## src/rtl/race_starter.sv

```systemverilog
// Initiator side of the start/done race handshake: runs ROUNDS request/release
// rounds, records per-round latency and flags a responder that stops answering.
module race_starter #(
  parameter int ROUNDS  = 4,
  parameter int TIMEOUT = 200,
  parameter int GAP     = 2,
  parameter int LAT_W   = 8
) (
  input  logic             clk,
  input  logic             rst_l,
  input  logic             go,
  input  logic             done,
  output logic             start,
  output logic             busy,
  output logic             finished,
  output logic             timeout_err,
  output logic [7:0]       round_cnt,
  output logic [LAT_W-1:0] last_lat,
  output logic [LAT_W-1:0] max_lat
);

  typedef enum logic [2:0] {
    S_IDLE = 3'd0,
    S_REQ  = 3'd1,
    S_REL  = 3'd2,
    S_GAP  = 3'd3,
    S_ERR  = 3'd4
  } state_t;

  localparam logic [LAT_W-1:0] TIMEOUT_L = LAT_W'(TIMEOUT);
  localparam logic [7:0]       ROUNDS_L  = 8'(ROUNDS);
  localparam logic [3:0]       GAP_LAST  = 4'(GAP - 1);

  state_t           state_reg, state_next;
  logic             start_reg, start_next;
  logic             busy_reg, busy_next;
  logic             finished_reg, finished_next;
  logic             err_reg, err_next;
  logic [7:0]       round_reg, round_next;
  logic [LAT_W-1:0] last_lat_reg, last_lat_next;
  logic [LAT_W-1:0] max_lat_reg, max_lat_next;
  // lat_cnt doubles as the stuck-high wait counter while in REL
  logic [LAT_W-1:0] lat_cnt_reg, lat_cnt_next;
  logic [3:0]       gap_cnt_reg, gap_cnt_next;

  logic [LAT_W-1:0] lat_inc;
  logic [7:0]       round_inc;

  assign lat_inc   = lat_cnt_reg + 1'b1;
  assign round_inc = round_reg + 8'd1;

  always_ff @(posedge clk or negedge rst_l) begin
    if (!rst_l) begin
      state_reg    <= S_IDLE;
      start_reg    <= 1'b0;
      busy_reg     <= 1'b0;
      finished_reg <= 1'b0;
      err_reg      <= 1'b0;
      round_reg    <= '0;
      last_lat_reg <= '0;
      max_lat_reg  <= '0;
      lat_cnt_reg  <= '0;
      gap_cnt_reg  <= '0;
    end else begin
      state_reg    <= state_next;
      start_reg    <= start_next;
      busy_reg     <= busy_next;
      finished_reg <= finished_next;
      err_reg      <= err_next;
      round_reg    <= round_next;
      last_lat_reg <= last_lat_next;
      max_lat_reg  <= max_lat_next;
      lat_cnt_reg  <= lat_cnt_next;
      gap_cnt_reg  <= gap_cnt_next;
    end
  end

  always_comb begin
    state_next    = state_reg;
    start_next    = start_reg;
    busy_next     = busy_reg;
    finished_next = 1'b0;
    err_next      = err_reg;
    round_next    = round_reg;
    last_lat_next = last_lat_reg;
    max_lat_next  = max_lat_reg;
    lat_cnt_next  = lat_cnt_reg;
    gap_cnt_next  = gap_cnt_reg;

    case (state_reg)
      S_IDLE, S_ERR: begin
        if (go) begin
          state_next   = S_REQ;
          start_next   = 1'b1;
          busy_next    = 1'b1;
          err_next     = 1'b0;
          round_next   = '0;
          max_lat_next = '0;
          lat_cnt_next = '0;
          gap_cnt_next = '0;
        end
      end

      S_REQ: begin
        // done is checked first so a response on the timeout edge still counts
        if (done) begin
          last_lat_next = lat_inc;
          if (lat_inc > max_lat_reg) max_lat_next = lat_inc;
          start_next    = 1'b0;
          lat_cnt_next  = '0;
          state_next    = S_REL;
        end else if (lat_inc == TIMEOUT_L) begin
          state_next   = S_ERR;
          start_next   = 1'b0;
          busy_next    = 1'b0;
          err_next     = 1'b1;
          lat_cnt_next = '0;
        end else begin
          lat_cnt_next = lat_inc;
        end
      end

      S_REL: begin
        if (!done) begin
          round_next   = round_inc;
          lat_cnt_next = '0;
          if (round_inc == ROUNDS_L) begin
            state_next    = S_IDLE;
            busy_next     = 1'b0;
            finished_next = 1'b1;
          end else if (GAP == 0) begin
            state_next = S_REQ;
            start_next = 1'b1;
          end else begin
            state_next   = S_GAP;
            gap_cnt_next = '0;
          end
        end else if (lat_inc == TIMEOUT_L) begin
          state_next   = S_ERR;
          busy_next    = 1'b0;
          err_next     = 1'b1;
          lat_cnt_next = '0;
        end else begin
          lat_cnt_next = lat_inc;
        end
      end

      S_GAP: begin
        if (gap_cnt_reg == GAP_LAST) begin
          state_next   = S_REQ;
          start_next   = 1'b1;
          lat_cnt_next = '0;
          gap_cnt_next = '0;
        end else begin
          gap_cnt_next = gap_cnt_reg + 4'd1;
        end
      end

      default: begin
        state_next    = S_IDLE;
        start_next    = 1'b0;
        busy_next     = 1'b0;
        finished_next = 1'b0;
        lat_cnt_next  = '0;
        gap_cnt_next  = '0;
      end
    endcase
  end

  assign start       = start_reg;
  assign busy        = busy_reg;
  assign finished    = finished_reg;
  assign timeout_err = err_reg;
  assign round_cnt   = round_reg;
  assign last_lat    = last_lat_reg;
  assign max_lat     = max_lat_reg;

endmodule

```

## config.mk

```make
export PLATFORM = ihp-sg13g2
export DESIGN_NAME = race_starter
export DESIGN_NICKNAME = d
export VERILOG_FILES = /design/src/rtl/race_starter.sv
export SDC_FILE = /design/constraint.sdc
export NUM_CORES = 1
export LEC_CHECK = 0
export ABC_AREA = 1
export BUFFER_PORTS_ARGS = -buffer_cell sg13g2_buf_2
export CAP_MARGIN = 10
export CORE_MARGIN = 20
export CORE_UTILIZATION = 61
export CTS_CLUSTER_SIZE = 4
export DETAILED_ROUTE_END_ITERATION = 7
export PLACE_DENSITY = 0.86
export SYNTH_ARGS = -nofsm -noshare
export SYNTH_HDL_FRONTEND = slang
export SYNTH_SLANG_ARGS = --single-unit
export TNS_END_PERCENT = 30
```

## constraint.sdc

```tcl
create_clock -name clk -period 2.5 [get_ports clk]
set_clock_uncertainty 0.05 [all_clocks]
set_input_delay 0.375 -clock clk [delete_from_list [all_inputs] [get_ports clk]]
set_output_delay 0.375 -clock clk [all_outputs]
set_load 0.02 [all_outputs]
```

### Yosys cells after proc, flatten, opt, wreduce, memory -nomap -nowiden

Cells that the tools add are included.

* register bits: 43
* input port bits: 4
* output and inout bits: 28
* logic and storage cells: 88

* $lt $le $gt $ge: 1
* muxes and demuxes: 41
* reduce and logical (&&, ||, !) cells: 13
* bitwise operators: 3
* equal/unequal tests: 17
* add/sub/neg operators: 3

Operators by type and width (count)
* $mux W8: 8
* $pmux W8 S2: 2
* $pmux W8 S4: 1
* $reduce_and A4 Y1: 5
* $add A8 B1 Y8 const B: 2
* $mux W4: 4
* $ne A2 B2 Y1 const B: 8
* $pmux W4 S4: 1
* $mux W1: 15
* $mux W3: 5
* $pmux W3 S4: 1
* $eq A8 B3 Y1 const B: 1
* $eq A8 B8 Y1 const B: 1
* $gt A8 B8 Y1: 1
* $pmux W1 S4: 2
* $eq A3 B2 Y1 const B: 2
* $ne A3 B3 Y1 const B: 2
* $add A4 B1 Y4 const B: 1
* $eq A4 B1 Y1 const B: 1
* $reduce_and A2 Y1: 2
* $reduce_bool A2 Y1: 2
* $eq A3 B1 Y1 const B: 1
* $eq A3 B3 Y1 const B: 1
* $logic_not A3 Y1: 1
* 6 further kinds: 8

### Logic depth before layout (Yosys ltp)

Gate-level depths: netlist of the first run.

* word-level depth: 5
* mapped depth: 16
* depth with buffers taken out: 15

### Worst setup path before layout of the first run

Ideal clock, no wire load.

* kind: register -> register
* from: reg lat_cnt_reg[0]
* to: reg max_lat_reg[5] (netlist: max_lat[5])
* setup time: 0.118 ns
* arrival time: 1.212 ns
* stages on the path, launching flop included: 12
* required time: 2.332 ns
* path buffers: 1
* path slack: 1.120 ns
* path through: dfrbpq_1 > buf_8 > nand3_1 > nor2_2 > nand4_1 > xnor2_1 > a21oi_1 > nand2_2 > nand2_2 > nand2_2 > nand2_1 > nand2_1

* cells in the longest elaborated chain, start to end: 4
* elaborated cells between the ends (all ways): 7
* those cells by class: add/sub (1); order compare (1); eq/ne (1); mux (3); reduce/logical (1)

RTL lines
* start: declaration: RTL line 43 `logic [LAT_W-1:0] lat_cnt_reg, lat_cnt_next;`
* start signal: assignment: RTL line 73 `lat_cnt_reg <= lat_cnt_next;`
* $add A8 B1 Y8 *: RTL line 49 `assign lat_inc = lat_cnt_reg + 1'b1;`
* $gt A8 B8 Y1 / $mux W8 (equally long branches): RTL line 108 `if (lat_inc > max_lat_reg) max_lat_next = lat_inc;`
* $ne A2 B2 Y1 (no source line) / $mux W8 (equally long branches)
* $reduce_and A4 Y1 (no source line) / $pmux W8 S2 (equally long branches)
* end signal: assignment: RTL line 72 `max_lat_reg <= max_lat_next;`
* end: declaration: RTL line 41 `logic [LAT_W-1:0] max_lat_reg, max_lat_next;`

Every way passes the cells marked *; elsewhere a longest branch is shown, timed or not. The select of a mux whose other input is x is not followed.
A chain may end at the register's enable or synchronous reset.

### Final worst setup path of the first run

Same ends and word-level chain as after synthesis.

==> results.md, run 1 <==
Synth:
- The total of warnings raised by yosys is 1.
- The instance count of the mapped netlist is 273.
- The synthesized design contains 43 register bits.
- The number of library cell types mapped by synthesis is 22.
- The most common cell in the synthesized netlist is sg13g2_nand2_1.
- After synthesis, the largest area contributor takes up 52.9% of total cell area.
- The synthesized design spends more area on one cell type than any other, namely sg13g2_dfrbpq_1.
- The summed instance area of the synthesized netlist is 3980 um2.
- After synthesis, the most frequently instantiated cells are sg13g2_nand2_1 (65), sg13g2_dfrbpq_1 (43), sg13g2_nor2_1 (39).
- The sequential-to-total area share from yosys stat is 52.9%.
- By area the synthesized netlist is led by sg13g2_dfrbpq_1 (53%), sg13g2_nand2_1 (12%), sg13g2_nor2_1 (7.1%).
- After synthesis, the mean cell area works out to 14.6 um2.
- The number of nets in the synthesized netlist is 277.
- Among all flip-flop cells after synthesis, the most frequent one is sg13g2_dfrbpq_1.

Power and ir drop:
- The switching share of power is 30.2%.
- The leakage power is 121 nW.
- Summed over all nets, the switching power comes to around 0.64 mW.
- The total power consumption of the routed design is ~2.1 mW.
- The internal cell power is around 1.5 mW.
- Sequential cells burn 56.6% of the power.
- The fraction of power consumed by the clock network is 13.7%.
- Across the VDD grid, the largest voltage drop is approximately 2.9 mV.
- In this run the power density over the cells is 473 nW/um2.
- The fraction of power consumed by combinational cells is 29.7%.

GRT:
- Entering global routing, the biggest net connects 9 pins.
- The overall routing resource usage is under 10%.
- The wire length of the first global-routing pass is 11.1 mm.
- The number of global-route vias before repair came to 1895.
- The initial antenna violation count is 0.
- The total overflow left after global routing is 0.

Hold path:
- The hold path startpoint is done.
- The path class of the lowest-slack min-delay path is primary input to flip-flop.

Clock network:
- The number of gates resized after CTS was 0.
- After clock tree synthesis, the setup repair step added 0 buffers.
- The number of hold-repair buffers added at the cts stage is 0.
- For the worst-skew pair, the clock arrives at the later sink with an insertion delay of 0.23 ns.
- The TritonCTS clock tree is done.
- The cell chosen for the clock root is sg13g2_buf_4.
- The H-tree was split into 3 levels.
- Counting every sink on the clock net gives 43.
- After clock tree synthesis, the clock-pin slew on the worst setup and hold paths is 0.05 ns.
- In this run, CTS created clock tree buffers numbering 9.
- The worst-case clock buffer depth is 2.

Worst setup path:
- The worst setup path is captured at a flip-flop.
- By instance count, the cell type seen most on the critical path is sg13g2_nand2_2.
- Data arrives at the worst endpoint at 1.87 ns.
- The largest stage delay on the critical path is 0.28 ns.
- At the worst endpoint, the required time is 2.56 ns.
- Walking the worst path, the cells encountered are nand3_1, nor2_2, nand4_1, xnor2_1, a21oi_1, nand2_2, nand2_2, buf_1, nand2_2, nand2_1, nand2_1.
- By startpoint and endpoint, the worst setup path is classified as flip-flop to flip-flop.
- The largest delay contributor family on the critical path is simple AND/OR/NAND/NOR gates.
- In this run the worst setup path begins at lat_cnt_reg[0].
- The reg-to-reg startpoint is lat_cnt_reg[0].
- The cell with the largest stage delay on the worst path is sg13g2_dfrbpq_1.
- The count of buffering cells on the critical path with inverters included is 1.
- The top fanout value on the critical path is 8.
- STA classifies the critical path startpoint as a flip-flop.

Placement:
- Prior to clock tree synthesis, the placed netlist has a worst setup slack of ~0.75 ns.
- In this run the tool buffered the top-level ports with 31 buffer cells.
- The half-perimeter wire length after placement is 5.31 mm.
- At the end of routability-driven placement, the weighted congestion stood at 0.489.

Detailed routing:
- In this run the top signal layer used is Metal4.
- The routed wire length on Metal3 is 3.04 mm.
- The detailed router finished its first iteration with 134 violations.
- The detail route stage leaves a number of antenna-violating nets equal to 0.
- The routed via count is 1899.
- The wire length per cell is between 20 and 25 um.
- After detailed routing, the number of remaining DRC violations is 0.
- The number of iterations in the first detailed-routing pass is 4.
- For this block, the routed nets add up to 6.75 mm of wire.
- The detailed router put a total of about 3.5 mm of wire on Metal2.
- Using the TritonRoute via totals, the vias-per-cell ratio works out to 5.79.
- The Metal4 wire length is 165 um.

Timing:
- Summed over all failing endpoints, the final setup total negative slack is 0 ns.
- The pin slew with the least headroom to its limit is between 0.3 and 0.4 ns.
- The maximum clock rate is roughly 0.55 GHz.
- The worst hold margin is 0.232 ns.
- In the finished design, the share of the clock period the worst path needs comes to between 70 and 80%.
- Counting I/O delays and the setup requirement, the final critical path takes 1.80 ns.
- Setup violations remaining at the end of the flow were counted as 0.
- Measured against its own limit, the worst slew margin works out to 84.9%.
- Setup repair after global routing left no endpoint under its margin.
- The hold violation total from the final report came to 0.
- The number of slew-limit violations in the final report is 0.
- The max-fanout violation count is 0.
- The worst setup margin is 0.697 ns.

Floorplan:
- The placeable core region is 6100 um2.
- The standard-cell row count is 20.
- The area of the die is 14600 um2.
- The flow inserted 0 tap cells.
- The initial core utilization is 65.3%.
- The height of the die is 121 um.
- From left edge to right edge, the die measures 121 um.
- The number of ports placed on the die boundary is 32.

Finish:
- Counting the fill cells in the layout gives 303.
- The layout net count is roughly 330.
- The post-route netlist has between 10% and 20% of its cells at a drive strength greater than 1.
- In the final layout, flip-flops and latches occupy 2110 um2.
- The area growth from synthesis to layout is 12.4%.
- The area of combinational cells with multiple inputs is 1680 um2.
- The antenna diode count is 0.

Run status:
- The flow ran to the end, and the final reports show no timing, DRC or antenna violations.

Job:
- The number of violations of the max-capacitance limit is 0.
[worst paths after layout]
path	end	slack (ns)	cells past startpoint
hold / removal	finished	0.23	2
hold reg to reg	timeout_err	0.24	2
setup / recovery	max_lat[5]	0.70	11
max in group asynchronous	gap_cnt_reg[2]	1.42	4
setup reg to reg	max_lat[5]	0.70	11
min in group asynchronous	max_lat[0]	0.31	1
[power groups by stage]
stage	sequential, mW	combinational, mW	clock (mW)
final	1.20	0.630	0.291
after global routing	1.21	0.709	0.323
after CTS	1.20	0.632	0.297
after detailed placement	1.21	0.625	0
after global placement	1.21	0.613	0
after floorplan	1.24	0.409	0
[cells in the final DEF (no fill, tap or decap), drive strengths merged]
master	n
a21oi	10
buf	52
dfrbpq	43
inv	35
mux2	1
nand2	69
nand2b	1
nand3	19
nand3b	2
nand4	4
nor2	40
nor2b	7
nor3	12
nor4	2
o21ai	26
xnor2	4
xor2	1
[final cells by class]
class	instances	share of cell area, %
inverter	30	3.73
sequential	43	47.0
timing repair buffer	43	8.23
clock buffer	9	2.92
clock inverter	5	0.608
multi-input combinational	198	37.5
[worst reg2reg max path: cells and delay by family, from the launching register on]
family | cells | stage delay, ns
simple gates | 8 | 0.85
buf+inv | 1 | 0.13
xor+xnor | 1 | 0.26
compound gates | 1 | 0.13
flops | 1 | 0.28
[routing by layer]
metal   vias to the layer above  GRT usage [%]
Metal1                     1022              -
Metal5                        -              0
Metal4                        0              0
Metal3                       30           10.5
Metal2                      847           18.5
[cell families after synthesis]
logic type      after synthesis  synth area share (%)
buf+inv                      32                  4.97
xor+xnor                      5                  1.82
mux                           1                 0.456
compound gates               36                  8.20
flops                        43                  52.9
simple gates                156                  31.7
[through the flow]
step | utilization [%] | cell area (um2) | cells
finish | 73.5 | 4480 | 328
detailed placement | 70.9 | 4320 | 314
floorplan | - | 3980 | 273
CTS | 73.5 | 4480 | 328
global route | 73.5 | 4480 | 328
global placement | 70.9 | 4320 | 314
(Power assumes the default switching activity.)
==> run 2: changes to the inputs <==
Settings changed: CORE_UTILIZATION 61 to 57, PLACE_DENSITY 0.86 to 0.81.
Clock period 2.5 ns to 1.7 ns, I/O delays scaled along.
==> run 2 against run 1 <==
  * Critical path depth rose by 2
  * Global-route usage fell by 0.57 points
  * Core utilization fell by 5.2 points
  * Maximum frequency rose by 16%
==> results.md, run 2 (synthesized netlist as in run 1, its figures left out) <==
Floorplan:
- For this floorplan the total number of well-tap instances is 0.
- The core region is 6590 um2.
- The initial utilization of the core area, before any placement, comes to between 60% and 70%.
- 32 I/O pins were placed.
- The area of the die is 15300 um2.
- The floorplan has 21 rows.
- The height of the die is 124 um.
- The floorplan step set the die width to 124 um.

Power and ir drop:
- The leakage power is 150 nW.
- The switching share of power is 30.1%.
- The worst-case vdd ir drop is 24.4 mV.
- Of the total power, the clock network draws 13.7%.
- The analysis attributes to net switching a power of 0.937 mW.
- The internal power of the cells totals 2.18 mW.
- The sequential cell fraction of total power is 56.8%.
- The share of total power dissipated in combinational logic is 29.5%.
- For this design the ratio of total power to cell area is ~690 nW/um2.

Run status:
- The flow ran to the end, and the final reports show no timing, DRC or antenna violations.

Worst setup path:
- The category of the critical setup timing path is flip-flop to flip-flop.
- The number of buffers and inverters on the critical path is 2.
- In this design, the stage delay of the slowest critical-path cell is 0.24 ns.
- Among cell families on the critical path, the largest total delay comes from simple AND/OR/NAND/NOR gates.
- The worst setup path is captured at a flip-flop.
- The startpoint class of the critical path is a flip-flop.
- The top fanout value on the critical path is 5.
- The slowest stage of the critical path is the sg13g2_dfrbpq_1 cell.
- The critical path data arrival time is roughly 1.6 ns.
- At the worst endpoint, the required time is 1.77 ns.
- The critical path goes through nand3_1, nor2_2, nand3_1, nand2_1, nand2_1, inv_2, nor2b_1, a21oi_1, nand2_2, nand2_2, buf_1, nand3_1, nand2_1.

GRT:
- The wire length of the first global-routing pass is 11.3 mm.
- The residual overflow from global routing is 0.
- The maximum number of pins on one net before global-route repair is 9.
- The number of global-route vias before repair was 1947.
- The initial antenna violation count is 0.
- The overall routing resource usage is 6.42%.

Hold path:
- The worst hold path belongs to the class primary input to flip-flop.

Timing:
- Static timing analysis puts the maximum clock frequency at 0.643 GHz.
- In the finished design, the share of the clock period the worst path needs comes to 91.5%.
- The number of slew-limit violations in the final report is 0.
- The minimum clock period after layout is 1.56 ns.
- The total negative slack is 0 ns.
- The relative max-transition margin is 84.1%.
- The max-fanout violation count came to 0.
- At the pin with the least slew margin, the transition time is 0.398 ns.
- Setup repair after global routing left no endpoint under its margin.
- The count of endpoints failing setup in the final report is 0.
- The hold violation total from the final report is 0.

Detailed routing:
- The Metal4 wire length is 135 um.
- The count of nets left with antenna violations once routing finished came out at 0.
- The remaining design rule violation count is 0.
- Using the TritonRoute via totals, the vias-per-cell ratio works out to 5.98.
- The detailed router used layers up to and including Metal4.
- The routed via count is 1980.
- The routed wire length on Metal3 is 3.13 mm.
- In the final routing, the length of wire on Metal2 measures 3.62 mm.
- Summed over all layers, the routed wires come to slightly below 7 mm.
- Dividing the detail-routed wire length by the instance count gives 20.8 um.
- The detailed router finished its first iteration with 68 violations.
- The number of iterations in the first detailed-routing pass is 4.

Job:
- The number of violations of the max-capacitance limit is 0.

Finish:
- The most common library cell in the layout ignoring fill and taps is sg13g2_nand2_1.
- The antenna diode count is 0.
- The area of combinational cells with multiple inputs is 1680 um2.
- The library cells used most frequently in the layout, excluding fill and tap cells, are sg13g2_nand2_1 (65), sg13g2_dfrbpq_1 (42), sg13g2_nor2_1 (39).
- The register area is 2110 um2.
- The layout has roughly 340 filler cells.
- The share of final-layout standard cells stronger than drive strength 1 is roughly 15%.
- Cells fill about two thirds of the core in the end.
- The net count of the finished layout is 332.
- From synthesis to final layout, the design area changed by 13.0%.

Clock network:
- The latest clock arrival within the worst-skew pair is 0.23 ns.
- In this run, post-CTS hold repair placed 0 buffers.
- The total number of clock tree sinks is 43.
- The TritonCTS clock tree is done.
- Clock-pin slew was measured on the worst setup and hold paths at ~0.050 ns.
- The cell chosen for the clock root is sg13g2_buf_4.
- The H-tree was split into 3 levels.
- The worst-case clock buffer depth is 2.
- In this run, CTS created clock tree buffers numbering 9.

Placement:
- In this run the tool buffered the top-level ports with 31 buffer cells.
- The half-perimeter wire length after placement is ~5.4 mm.
- At the end of routability-driven placement, the weighted congestion stood at 0.495.
run 2: changes by cell type in the layout (fill, tap and decap cells not counted), sizes merged:
cell | previous run | this run
buf | 52 | 55
run 2: final timing paths:
path	startpoint	end	slack (ns)	cells after the start
worst max register to register	lat_cnt_reg[1]	max_lat[3]	0.14	13
worst max-delay path	lat_cnt_reg[1]	max_lat[3]	0.14	13
worst min-delay path	done	finished	0.11	2
min in group asynchronous	rst_l	timeout_err	0.17	1
worst min register to register	last_lat[3]	last_lat[3]	0.24	2
max in group asynchronous	rst_l	start	0.88	3
run 2: timing repair:
action,4_1_cts,5_1_grt
setup buffers,0,2
endpoints found under the setup margin,0,6
resized for setup,0,1
run 2: through the flow:
step	total power [mW]	std cells	area [um2]	hold WS [ns]	worst slack (ns)
2_1_floorplan	2.43	273	3980	0.228	0.320
3_3_place_gp	2.68	315	4330	0.227	0.185
3_5_place_dp	2.70	315	4330	0.231	0.156
4_1_cts	3.12	329	4490	0.108	0.140
5_1_grt	3.30	331	4500	0.0998	0.0112
6_report	3.12	331	4500	0.114	0.144
run 2: worst register-to-register path, stage by stage (launching register included):
cell	delay [ns]
sg13g2_dfrbpq_1	0.24
sg13g2_nand3_1	0.14
sg13g2_nor2_2	0.08
sg13g2_nand3_1	0.11
sg13g2_nand2_1	0.06
sg13g2_nand2_1	0.16
sg13g2_inv_2	0.06
sg13g2_nor2b_1	0.04
sg13g2_a21oi_1	0.09
sg13g2_nand2_2	0.07
sg13g2_nand2_2	0.06
sg13g2_buf_1	0.13
sg13g2_nand3_1	0.09
sg13g2_nand2_1	0.05
run 2: layout make-up:
| class | instances | share of cell area [%] |
|---|---|---|
| multi-input cells | 198 | 37.3 |
| repair buffers | 46 | 8.67 |
| flip-flops and latches | 43 | 46.8 |
| clock inverters | 5 | 0.605 |
| clock buffers | 9 | 2.90 |
| inverters | 30 | 3.71 |
run 2: per-layer routing:
metal,global-route usage (%),vias up
Metal1,-,1034
Metal2,16.5,911
Metal3,9.99,35
Metal4,0.0306,0
Metal5,0,-
run 2: power by group through the flow:
stage / clock network, mW / registers, mW / logic [mW]
after floorplan: 0 / 1.82 / 0.602
after global placement: 0 / 1.78 / 0.901
after detailed placement: 0 / 1.78 / 0.914
after CTS: 0.433 / 1.77 / 0.917
after global routing: 0.475 / 1.79 / 1.04
final: 0.426 / 1.77 / 0.921
==> run 3: changes to the inputs <==
Settings changed: CORE_UTILIZATION 57 to 50, PLACE_DENSITY 0.81 to 0.72.
==> run 3 against run 2 <==
  * Global-route usage decreased by 0.49 points
  * Die area increased by 9.4%
  * Count of clock-buffer cells in the layout unchanged
  * Cell count unchanged
  * Power decreased by 0.44%
  * Sequential power about the same
  * First-iteration DRC count increased by 37%
  * Worst setup slack improved by 0.052 ns
  * Critical endpoint unchanged
  * Design area increased by 0.12%
  * Register-to-register slack improved by 0.05 ns
  * Critical path type unchanged
==> results.md, run 3 (synthesized netlist as in run 1, its figures left out) <==
Placement:
- The instance count after placement with tap cells included is 316.
- At the placement stage, the worst setup path has a slack of about 0.17 ns.
- The half-perimeter wire length after placement is 5.44 mm.
- Summing all placed instances gives a cell area of 4340 um2.
- The count of port buffers added during placement is 31.
- Routability-driven placement finished with a final weighted congestion of between 0.4 and 0.5.

Timing:
- The max-fanout violation count is 0.
- The relative max-transition margin is a little over four fifths.
- The total negative slack is 0 ns.
- The worst setup margin is 0.196 ns.
- The minimum clock period after layout is 1.50 ns.
- The hold violation total from the final report came to 0.
- The pin slew with the least headroom to its limit is about 0.39 ns.
- The number of slew-limit violations in the final report was 0.
- Setup violations remaining at the end of the flow were counted as 0.
- Based on the critical path, the design can be clocked at up to 0.665 GHz.
- The share of the cycle needed by the critical path after routing is between 80% and 90%.
- Setup repair after global routing left no endpoint under its margin.

GRT:
- The initial antenna violation count is 0.
- The wire length of the first global-routing pass is 11.0 mm.
- Global routing used 5.93% of the available tracks.
- The number of global-route vias before repair came to 1910.
- The total overflow left after global routing is 0.
- The maximum number of pins on one net before global-route repair is 9.

Clock network:
- The clock passes through at most 2 buffers.
- The level count of the clock H-tree is 3.
- The clock drives 43 sinks.
- The cell chosen for the clock root is sg13g2_buf_4.
- Counting the buffers created by CTS gives 9.
- The clock reaches the later pin of the worst-skew pair after 0.23 ns.
- The TritonCTS clock tree is done.
- After clock tree synthesis, the clock-pin slew on the worst setup and hold paths is roughly 0.050 ns.

Job:
- The tool flagged a number of max-cap violations equal to 0.

Worst setup path:
- STA classifies the critical path startpoint as a flip-flop.
- The critical path is of the flip-flop to flip-flop type.
- The worst setup path is captured at a flip-flop.
- Of all nets on the critical path, the largest fanout is 5.
- For the worst setup path, the data required time is roughly 1.8 ns.
- Data arrives at the worst endpoint at 1.56 ns.

Finish:
- The count of non-filler cells in the finished layout is 331.
- The most common library cell in the layout ignoring fill and taps is sg13g2_nand2_1.
- In the layout the commonest cells are sg13g2_nand2_1 (64), sg13g2_dfrbpq_1 (42), sg13g2_nor2_1 (39).
- The net count of the finished layout is 332.
- The number of antenna diodes in the final layout is 0.
- Relative to the synthesized area, the layout overhead comes to 13.2%.
- The share of final-layout standard cells stronger than drive strength 1 is 15.4%.
- With fillers left out, the area of the finished cells amounts to 4510 um2.

Floorplan:
- In this run the horizontal extent of the chip is 129 um.
- The area of the die is between 15000 and 20000 um2.
- The initial core utilization is 53.9%.
- The core region is 7380 um2.
- After floorplanning, the core was divided into 22 placement rows.
- The height of the die is about 130 um.
- The flow inserted 0 tap cells.
- The number of ports placed on the die boundary is 32.

Detailed routing:
- The routed design uses 90 um of Metal4 wire.
- The number of iterations in the first detailed-routing pass is 4.
- The detailed router placed between 1500 and 2000 vias in this run.
- In the routed design, unresolved DRC markers number 0.
- The total detailed-routing wirelength is 6.81 mm.
- The routed wire length on Metal3 is 3.12 mm.
- The number of vias per cell after detailed routing is 5.63.
- Dividing the detail-routed wire length by the instance count gives 20.6 um.
- The Metal2 layer wirelength in the final routing is 3.60 mm.
- The detailed router used layers up to and including Metal4.
- In this run, the number of DRC markers left after iteration 0 of detailed routing was just over 90.
- The detail route stage leaves a number of antenna-violating nets equal to 0.

Hold path:
- The path class of the lowest-slack min-delay path is primary input to flip-flop.

Power and ir drop:
- The worst-case vdd ir drop is 9.41 mV.
- In this run the static leakage power is a little under 200 nW.
- In this run the power density over the cells is 689 nW/um2.

Run status:
- The run finished with clean final reports.
run 3: final cells by class:
cell class,instances,area (um2)
clock buffers,9,131
repair buffers,46,392
flip-flops and latches,43,2110
inverters,30,167
multi-input cells,198,1680
fillers,421,2880
clock inverters,5,27.2
run 3: timing repair:
action                                  in CTS  in global routing
hold buffers                                 0                  0
setup buffers                                0                  1
gates resized for setup                      0                  2
endpoints found under the setup margin       0                  8
run 3: routing by layer:
layer / GRT usage [%] / up-vias
Metal3: 9.68 / 19
Metal2: 14.6 / 808
Metal1: - / 1036
Metal5: 0 / -
Metal4: 0 / 0
run 3: stage by stage:
| stage | power (mW) | utilization, % | hold WS (ns) |
|---|---|---|---|
| floorplan | 2.43 | - | 0.228 |
| global placement | 2.69 | 58.7 | 0.227 |
| detailed placement | 2.70 | 58.7 | 0.231 |
| CTS | 3.12 | 60.9 | 0.107 |
| global route | 3.28 | 61.0 | 0.107 |
| finish | 3.10 | 61.0 | 0.119 |
run 3: worst paths after layout:
kind,startpoint,to,slack (ns),cells past startpoint
hold / removal,done,finished,0.12,2
min in group asynchronous,rst_l,max_lat[7],0.18,1
hold reg to reg,last_lat[3],last_lat[3],0.24,2
setup reg to reg,lat_cnt_reg[1],max_lat[3],0.20,13
max in group asynchronous,rst_l,last_lat[0],0.95,3
setup / recovery,lat_cnt_reg[1],max_lat[3],0.20,13
run 3: power breakdown:
group / switching, mW / internal, mW / total, mW
Clock: 0.219 / 0.203 / 0.422
Combinational: 0.599 / 0.315 / 0.914
Sequential: 0.105 / 1.66 / 1.77
run 3: worst max-delay path, cell delays in order (launching register included):
cell and delay (ns):
sg13g2_dfrbpq_1 0.24, sg13g2_nand3_1 0.13, sg13g2_nor2_2 0.09, sg13g2_nand3_1 0.10, sg13g2_nand2_1 0.05, sg13g2_nand2_1 0.15
sg13g2_inv_2 0.07, sg13g2_nor2b_1 0.04, sg13g2_a21oi_1 0.09, sg13g2_nand2_2 0.07, sg13g2_nand2_2 0.06, sg13g2_buf_1 0.12
sg13g2_nand3_1 0.09, sg13g2_nand2_1 0.05
